<file path="config.mk">
export PLATFORM = ihp-sg13g2
export DESIGN_NAME = ysyx_25030093_csr_file
export DESIGN_NICKNAME = d
export VERILOG_FILES = /design/src/rtl/ysyx_25030093_csr_file.sv
export SDC_FILE = /design/constraint.sdc
export NUM_CORES = 1
export LEC_CHECK = 0
export BUFFER_PORTS_ARGS = -buffer_cell sg13g2_buf_2
export CAP_MARGIN = 20
export CORE_MARGIN = 22
export CORE_UTILIZATION = 54
export CTS_CLUSTER_SIZE = 5
export DETAILED_ROUTE_END_ITERATION = 12
export GPL_ROUTABILITY_DRIVEN = 0
export GPL_TIMING_DRIVEN = 0
export HOLD_SLACK_MARGIN = 0.12
export PLACE_DENSITY_LB_ADDON = 0.1
export SETUP_SLACK_MARGIN = 0.05
export SLEW_MARGIN = 15
export SYNTH_ARGS = -nofsm -noshare
export SYNTH_HDL_FRONTEND = slang
export SYNTH_SLANG_ARGS = --single-unit
</file>
<file path="constraint.sdc">
create_clock -name clk -period 2 [get_ports clk]
set_clock_uncertainty 0.15 [all_clocks]
set_input_delay 0.4 -clock clk [delete_from_list [all_inputs] [get_ports clk]]
set_output_delay 0.4 -clock clk [all_outputs]
set_load 0.05 [all_outputs]
</file>
<file path="src/rtl/ysyx_25030093_csr_file.sv">
// Machine-mode CSR file: mstatus/mtvec/mepc/mcause, ecall/mret handling, ID constants.
// Define YSYX_25030093_MCYCLE_EN to build the free-running 64-bit mcycle counter.
module ysyx_25030093_csr_file #(
  parameter logic [31:0] MVENDORID = 32'h7973_7978,
  parameter logic [31:0] MARCHID   = 32'h017E_AE1D,
  parameter logic [31:0] MTVEC_RST = 32'h0000_0000
) (
  input  logic        clk,
  input  logic        reset,
  input  logic [11:0] csr_addr,
  input  logic        csr_ren,
  input  logic        csr_wen,
  input  logic [31:0] csr_wdata,
  output logic [31:0] csr_data,
  output logic        csr_illegal,
  input  logic        ecall_valid,
  input  logic [31:0] ecall_pc,
  input  logic        mret_valid,
  output logic [31:0] mtvec_o,
  output logic [31:0] mepc_o
);

  localparam logic [11:0] A_MSTATUS   = 12'h300;
  localparam logic [11:0] A_MTVEC     = 12'h305;
  localparam logic [11:0] A_MEPC      = 12'h341;
  localparam logic [11:0] A_MCAUSE    = 12'h342;
  localparam logic [11:0] A_MCYCLE    = 12'hB00;
  localparam logic [11:0] A_MCYCLEH   = 12'hB80;
  localparam logic [11:0] A_MVENDORID = 12'hF11;
  localparam logic [11:0] A_MARCHID   = 12'hF12;

  logic        r_mie;
  logic        r_mpie;
  logic [31:0] r_mtvec;
  logic [31:0] r_mepc;
  logic [31:0] r_mcause;

  logic [31:0] w_mstatus;
  logic [31:0] w_rdata;
  logic        w_mapped;
  logic        w_readonly;
  logic        w_wr_ok;
  logic        w_unused;

  // MPP is hardwired to machine mode; only MIE and MPIE are real state.
  assign w_mstatus = {19'b0, 2'b11, 3'b0, r_mpie, 3'b0, r_mie, 3'b0};

  // Traps win over software writes; a colliding write is dropped completely.
  assign w_wr_ok  = csr_wen & ~ecall_valid & ~mret_valid;
  assign w_unused = &{1'b0, ecall_pc[1:0]};

`ifdef YSYX_25030093_MCYCLE_EN
  logic [63:0] r_mcycle;

  always_ff @(posedge clk or negedge reset) begin
    if (!reset) begin
      r_mcycle <= 64'd0;
    end else if (w_wr_ok && csr_addr == A_MCYCLE) begin
      r_mcycle[31:0] <= csr_wdata;
    end else if (w_wr_ok && csr_addr == A_MCYCLEH) begin
      r_mcycle[63:32] <= csr_wdata;
    end else begin
      r_mcycle <= r_mcycle + 64'd1;
    end
  end
`endif

  always_comb begin
    w_rdata    = 32'd0;
    w_mapped   = 1'b1;
    w_readonly = 1'b0;
    case (csr_addr)
      A_MSTATUS:   w_rdata = w_mstatus;
      A_MTVEC:     w_rdata = r_mtvec;
      A_MEPC:      w_rdata = r_mepc;
      A_MCAUSE:    w_rdata = r_mcause;
`ifdef YSYX_25030093_MCYCLE_EN
      A_MCYCLE:    w_rdata = r_mcycle[31:0];
      A_MCYCLEH:   w_rdata = r_mcycle[63:32];
`endif
      A_MVENDORID: begin
        w_rdata    = MVENDORID;
        w_readonly = 1'b1;
      end
      A_MARCHID: begin
        w_rdata    = MARCHID;
        w_readonly = 1'b1;
      end
      default:     w_mapped = 1'b0;
    endcase
  end

  assign csr_data    = w_rdata;
  assign csr_illegal = (csr_ren & ~w_mapped) | (csr_wen & w_readonly);
  assign mtvec_o     = r_mtvec;
  assign mepc_o      = r_mepc;

  always_ff @(posedge clk or negedge reset) begin
    if (!reset) begin
      r_mie    <= 1'b0;
      r_mpie   <= 1'b0;
      r_mtvec  <= MTVEC_RST;
      r_mepc   <= 32'd0;
      r_mcause <= 32'd0;
    end else if (ecall_valid) begin
      r_mepc   <= {ecall_pc[31:2], 2'b00};
      r_mcause <= 32'd11;
      r_mpie   <= r_mie;
      r_mie    <= 1'b0;
    end else if (mret_valid) begin
      r_mie    <= r_mpie;
      r_mpie   <= 1'b1;
    end else if (w_wr_ok) begin
      case (csr_addr)
        A_MSTATUS: begin
          r_mie  <= csr_wdata[3];
          r_mpie <= csr_wdata[7];
        end
        A_MTVEC:  r_mtvec  <= {csr_wdata[31:2], 2'b00};
        A_MEPC:   r_mepc   <= {csr_wdata[31:2], 2'b00};
        A_MCAUSE: r_mcause <= csr_wdata;
        default:  ;
      endcase
    end
  end

endmodule

</file>
==> results of run 1 <==
-- worst min-delay path, stage by stage --
cell     delay (ns)
buf_2          0.05
nor3_1         0.04
o21ai_1        0.10
-- metal layers --
metal / up-vias / track usage [%]
Metal4: 34 / 1.74
Metal2: 3154 / 35.1
Metal3: 649 / 20.9
Metal1: 2849 / -
Metal5: - / 0
-- power by group through the flow --
| stage | clock network (mW) | registers (mW) | logic [mW] |
|---|---|---|---|
| finish | 1.11 | 2.65 | 0.659 |
| global route | 1.16 | 2.66 | 0.684 |
| CTS | 1.09 | 2.65 | 0.609 |
| detailed placement | 0 | 2.67 | 0.524 |
| global placement | 0 | 2.67 | 0.488 |
| floorplan | 0 | 2.79 | 0.173 |
-- repair_timing --
action / CTS / global route
endpoints found under the setup margin: 33 / 55
hold endpoints to repair: 47 / 5
resized for setup: 159 / 62
setup buffers: 25 / 14
hold buffers: 26 / 5
pin swaps: 19 / 24
-- cells by family (layout without fill, tap and decap cells) --
| family | after synthesis | in the layout |
|---|---|---|
| flip-flops | 94 | 94 |
| buffers and inverters | 81 | 410 |
| AND/OR/NAND/NOR | 194 | 194 |
| multiplexers | 88 | 88 |
| other | 1 | 4 |
| AO/OA/AOI/OAI | 108 | 108 |
-- flip-flops by register name, summed over array words and instances, names as in the netlist --
register / count
r_mcause: 32
r_mpie: 1
mepc_o: 30
r_mie: 1
mtvec_o: 30
-- metrics by stage --
step                      utilization (%)  std cells  setup TNS [ns]
after floorplan                         -        569               0
after global placement               64.5        739           -5.31
after detailed placement             67.4        813          -22.28
after CTS                            79.0        881               0
after global routing                 82.5        898          -0.615
final                                82.5        898          -0.115
-- cells in the final DEF, fill, tap and decap left out, drive strengths merged, types with 7 or more instances in the layout --
master,instances
a21oi,36
nor2b,7
o21ai,44
and4,7
dlygate4sd3,31
nand3,93
dfrbpq,94
nand2,7
inv,12
buf,367
a21o,22
nand4,47
mux2,88
-- path summary, 6_finish.rpt --
check                      depth (start not counted)  slack, ns            to
min                                                3       0.16   r_mcause[1]
max in group asynchronous                          4       0.74     mepc_o[2]
max                                               10      -0.04  csr_data[30]
max reg2reg                                        2       1.25         r_mie
min reg2reg                                        2       0.16  r_mcause[22]
min in group asynchronous                          2       0.31        r_mpie
-- layout make-up --
class | instances | area (sq um) | area share (%)
Sequential cell | 94 | 4600 | 31.0
Buffer | 69 | 1120 | 7.53
Clock inverter | 2 | 10.9 | 0.0732
Timing Repair Buffer | 312 | 4000 | 26.9
Inverter | 10 | 56.2 | 0.378
Tie cell | 4 | 29.0 | 0.195
Multi-Input combinational cell | 390 | 4670 | 31.4
Clock buffer | 17 | 392 | 2.63
==> results.sh, run 1 <==
export IMPL_dr_pass1_iters=5
export IMPL_die_area_sq_um=32600
export IMPL_setup_ws_ns=-0.0413
export IMPL_clockPowerShare_pct=25.1
export IMPL_initial_core_util_pct=55.8
export IMPL_period_needed_ns=2.04
export IMPL_cts_buffers=17
export IMPL_synth_comb_area_leader="simple AND/OR/NAND/NOR gates"
export IMPL_synth_commonest_cells="dfrbpq_1 (94), nand3_1 (93), mux2_1 (88), nand4_1 (47), o21ai_1 (44)"
export IMPL_switchingPower_mw=0.912
export IMPL_clkLatencyLatePin_ns=0.34
export IMPL_synth_xor_area_share_pct=0
export IMPL_final_hold_viol_count=0
export IMPL_synthSimpleGateAreaFrac_pct=19.3
export IMPL_synth_area_leaders="dfrbpq_1 (46%), mux2_1 (16%), nand3_1 (8.4%)"
export IMPL_end_kind="output port"
export IMPL_cp_slowest_cell="nand4_1"
export IMPL_dp_hpwl_um=25400
export IMPL_avgSynthCellArea_sq_um=17.8
export IMPL_cp_common_cell="buf_8"
export IMPL_cts_sinks=94
export IMPL_drive_above_1_share_pct=33.2
export IMPL_port_buffers=170
export IMPL_grt_use_total_pct=14.0
export IMPL_path_delay_family="buffers and inverters"
export IMPL_fin_nets=980
export IMPL_overflow=0
export IMPL_fmax_mhz=490
export IMPL_yosys_warnings=1
export IMPL_yosys_cell_count_top_type="dfrbpq_1"
export IMPL_diodes=0
export IMPL_root_buffer="buf_4"
export IMPL_fin_hold_ws_ns=0.156
export IMPL_required_ns=1.45
export IMPL_rr_startpoint="r_mpie"
export IMPL_power_density_nw_per_um2=297
export IMPL_clk_pin_slew_ns=0.04
export IMPL_vias=6686
export IMPL_antenna_found_initial=0
export IMPL_drt_wl_total_um=37600
export IMPL_pwr_share_seq_pct=60.0
export IMPL_netlist_area_leader_share_pct=45.8
export IMPL_ys_seq_area_share_pct=45.8
export IMPL_dpl_worst_slack_ns=-0.567
export IMPL_p_int_mw=3.50
export IMPL_p_total_mw=4.41
export IMPL_swShare_pct=20.7
export IMPL_hp_start="csr_wdata[1]"
export IMPL_period_share_pct=102
export IMPL_ys_flop_type="dfrbpq_1"
export IMPL_min_path_type="in2reg"
export IMPL_die_height_um=180
export IMPL_rows=35
export IMPL_synth_area_sq_um=10100
export IMPL_synth_compound_area_share_pct=10.8
export IMPL_setup_viol=9
export IMPL_wire_per_inst_um=41.9
export IMPL_p_comb_share_pct=14.9
export IMPL_critPathLaunchType="primary input"
export IMPL_ant_nets=0
export IMPL_highest_layer="Metal5"
export IMPL_drv_fanout=1
export IMPL_metal4WireLength_um=4910
export IMPL_ys_seq_elements=94
export IMPL_violations="max-fanout violations, negative setup slack"
export IMPL_grt_pass1_vias=6216
export IMPL_cp_cell_sequence="buf_8 > nor2b_2 > buf_2 > buf_8 > buf_4 > buf_8 > nand4_1 > a21o_1 > nand3_1 > buf_8"
export IMPL_clockBufferDepth=2
export IMPL_final_cell_area_sq_um=14900
export IMPL_outcome="complete, but fails checks"
export IMPL_startpoint="csr_addr[0]"
export IMPL_worstPathArrival_ns=1.49
export IMPL_fill_cells=590
export IMPL_max_stage_delay_ns=0.18
export IMPL_yosys_mux_area_fraction_pct=15.9
export IMPL_drt_iter0_drc=612
export IMPL_peakVddDrop_mv=5.83
export IMPL_worst_slew_pin_slew_ns=0.359
export IMPL_synth_cell_types=35
export IMPL_crit_type="in2out"
export IMPL_core_area_sq_um=18000
export IMPL_synthCells=566
export IMPL_die_w_um=180
export IMPL_drc=0
export IMPL_tapCellCount=0
export IMPL_grt_pass1_wl_um=50400
export IMPL_crit_fanout=8
export IMPL_htreeDepth=4
export IMPL_drv_slew=0
export IMPL_area_delta_synth_final_pct=47.9
export IMPL_max_slew_margin_pct=85.7
export IMPL_cts_tree="done"
export IMPL_critical_path_buf_inv_count=6
export IMPL_dpl_cell_area_sq_um=12200
export IMPL_grt_max_degree=17
export IMPL_dr_wl_metal3_um=15700
export IMPL_viasPerCell=7.45
export IMPL_p_leak_nw=373
export IMPL_drt_metal2_wl_um=16700
export IMPL_ios=179
export IMPL_drv_cap=0
export IMPL_yosys_area_top_type="dfrbpq_1"
export IMPL_rsz0062_at_grt="true"
(Power assumes the default switching activity.)
==> run 2, diff against run 1 <==
Settings changed: ABC_AREA from default to 1, CORE_UTILIZATION 54 to 53, CTS_CLUSTER_DIAMETER from default to 50.
==> run 2 against run 1 <==
Net effect:
- the run ends with max-fanout violations unresolved
- non-clock buffer count is 54 lower
- global-route usage is 1.4 points lower
- combinational power is 25% lower
- critical path depth is 3 higher
- final cell count is 9.6% higher
- via count is 13% lower
- flip-flop and latch count stayed put
- first-iteration DRC count is 48% lower
- count of clock-buffer cells in the layout stayed put
==> results.sh, run 2 <==
export IMPL_outcome="complete, but fails checks"
export IMPL_violations="max-fanout violations"
export IMPL_initial_core_util_pct=53.7
export IMPL_drt_wl_total_um=30100
export IMPL_rows=35
export IMPL_root_buffer="buf_4"
export IMPL_cts_sinks=94
export IMPL_final_cell_area_sq_um=13800
export IMPL_largest_register="r_mcause"
export IMPL_grt_max_degree=17
export IMPL_dr_pass1_iters=5
export IMPL_grt_pass1_wl_um=43300
export IMPL_vias=5842
export IMPL_min_path_type="reg2reg"
export IMPL_fmax_mhz=511
export IMPL_end_kind="output port"
export IMPL_overflow=0
export IMPL_avgSynthCellArea_sq_um=13.9
export IMPL_ant_nets=0
export IMPL_antenna_found_initial=0
export IMPL_drc=0
export IMPL_area_delta_synth_final_pct=45.9
export IMPL_die_w_um=178
export IMPL_max_slew_margin_pct=89.4
export IMPL_mostFrequentLayoutCells="nand2_1 (188), buf_2 (155), dfrbpq_1 (94)"
export IMPL_hp_start="r_mcause[11]"
export IMPL_diodes=0
export IMPL_worstPathArrival_ns=1.41
export IMPL_required_ns=1.45
export IMPL_p_leak_nw=365
export IMPL_synth_cell_types=23
export IMPL_setup_viol=0
export IMPL_drive_above_1_share_pct=33.0
export IMPL_ys_seq_area_share_pct=48.6
export IMPL_power_density_nw_per_um2=306
export IMPL_port_buffers=171
export IMPL_grt_use_total_pct=12.6
export IMPL_tapCellCount=0
export IMPL_startpoint="csr_addr[3]"
export IMPL_dpl_cell_area_sq_um=11500
export IMPL_rr_startpoint="r_mpie"
export IMPL_clk_pin_slew_ns=0.03
export IMPL_ios=179
export IMPL_period_share_pct=97.9
export IMPL_netlist_area_leader_share_pct=48.6
export IMPL_critPathLaunchType="primary input"
export IMPL_yosys_area_top_type="dfrbpq_1"
export IMPL_fin_nets=1066
export IMPL_setup_ws_ns=0.0417
export IMPL_drv_fanout=1
export IMPL_peakVddDrop_mv=9.64
export IMPL_synth_commonest_cells="nand2_1 (215), dfrbpq_1 (94), nand3_1 (68), a21oi_1 (57), inv_1 (43)"
export IMPL_cts_buffers=17
export IMPL_clockBufferDepth=2
export IMPL_final_common_cell="nand2_1"
export IMPL_htreeDepth=4
export IMPL_die_area_sq_um=31600
export IMPL_rsz0062_at_grt="true"
export IMPL_reg2regPathDepth=4
export IMPL_dp_hpwl_um=22800
export IMPL_viasPerCell=5.94
export IMPL_final_hold_viol_count=0
export IMPL_hold_depth=2
export IMPL_crit_fanout=8
export IMPL_drv_cap=0
export IMPL_dpl_worst_slack_ns=-0.573
export IMPL_synthCells=680
export IMPL_p_total_mw=4.23
export IMPL_cts_tree="done"
export IMPL_worst_slew_pin_slew_ns=0.265
export IMPL_synth_area_sq_um=9480
export IMPL_synth_area_leaders="dfrbpq_1 (49%), nand2_1 (16%), nand3_1 (6.5%)"
export IMPL_die_height_um=178
export IMPL_grt_pass1_vias=5705
export IMPL_yosys_warnings=1
export IMPL_period_needed_ns=1.96
export IMPL_yosys_cell_count_top_type="nand2_1"
export IMPL_ys_seq_elements=94
export IMPL_core_area_sq_um=17700
export IMPL_largest_register_ffs=32
export IMPL_drv_slew=0
export IMPL_drt_iter0_drc=317
export IMPL_crit_type="in2out"
export IMPL_ys_flop_type="dfrbpq_1"
export IMPL_clkLatencyLatePin_ns=0.33
export IMPL_wire_per_inst_um=30.6
-- run 2: cell types whose count changed after synthesis, sizes merged, moves of 7 or more --
cell	delta
nand2	+233
mux2	-88
nand4	-47
nor2	+38
inv	+36
nand2b	+30
buf	-26
nand3	-25
a21o	-21
a21oi	+21
o21ai	-12
and4	-7
-- run 2: critical path, stage by stage --
cell     delay (ns)
buf_2          0.06
inv_2          0.04
nand2_2        0.08
nor2_2         0.09
nand2_2        0.09
nor2_2         0.08
buf_2          0.09
buf_8          0.09
buf_8          0.08
buf_16         0.07
nand2_1        0.05
nand3_1        0.08
buf_8          0.11
-- run 2: metal layers --
layer	wire length [um]	vias to the layer above	part of all wire [%]	global-route usage, %
Metal1	-	2837	-	-
Metal2	15700	2764	52	32.5
Metal3	12900	239	43	19.3
Metal4	1470	2	4.9	0.0580
Metal5	28	-	0.093	0
-- run 2: final cells by class --
class                      count  area (sq um)
multi-input combinational    494          4280
inverter                      46           276
buffer                        45           731
tie                            4          29.0
clock inverter                 2          10.9
clock buffer                  17           392
fill                         784          3820
sequential                    94          4600
timing repair buffer         282          3510
-- run 2: power by group --
group,switching (mW),total (mW),internal (mW)
Combinational,0.299,0.492,0.192
Clock,0.485,1.09,0.607
Sequential,0.0381,2.65,2.61
Total,0.822,4.23,3.41
-- run 2: cells by family after synthesis --
| family | count (synthesis) | share of synthesized area [%] |
|---|---|---|
| AO/OA/AOI/OAI | 91 | 8.77 |
| buffers and inverters | 91 | 8.21 |
| flip-flops | 94 | 48.6 |
| other | 1 | 0.0766 |
| AND/OR/NAND/NOR | 403 | 34.4 |
-- run 2: stage by stage --
stage,std cells,setup TNS [ns],hold WS [ns],utilization [%]
2_1_floorplan,683,0,0.113,-
3_3_place_gp,854,-3.18,0.124,62.6
3_5_place_dp,911,-15.51,0.128,65.0
4_1_cts,970,0,0.139,74.7
5_1_grt,984,-0.00775,0.140,78.3
6_report,984,0,0.139,78.3
-- run 2: path summary, 6_finish.rpt --
path                                      to  slack [ns]
worst min register to register  r_mcause[11]        0.14
worst max register to register         r_mie        1.19
max in group asynchronous          mepc_o[5]        0.75
min in group asynchronous         mtvec_o[7]        0.35
worst max-delay path            csr_data[16]        0.04
worst min-delay path            r_mcause[11]        0.14
-- run 2: repair_timing --
| item | CTS | global route |
|---|---|---|
| endpoints found under the hold margin | 30 | 0 |
| setup buffers | 10 | 16 |
| resized for setup | 110 | 72 |
| hold buffers | 30 | 0 |
| pin swaps | 11 | 26 |
| setup endpoints to repair | 30 | 41 |
| cloned | 0 | 0 |
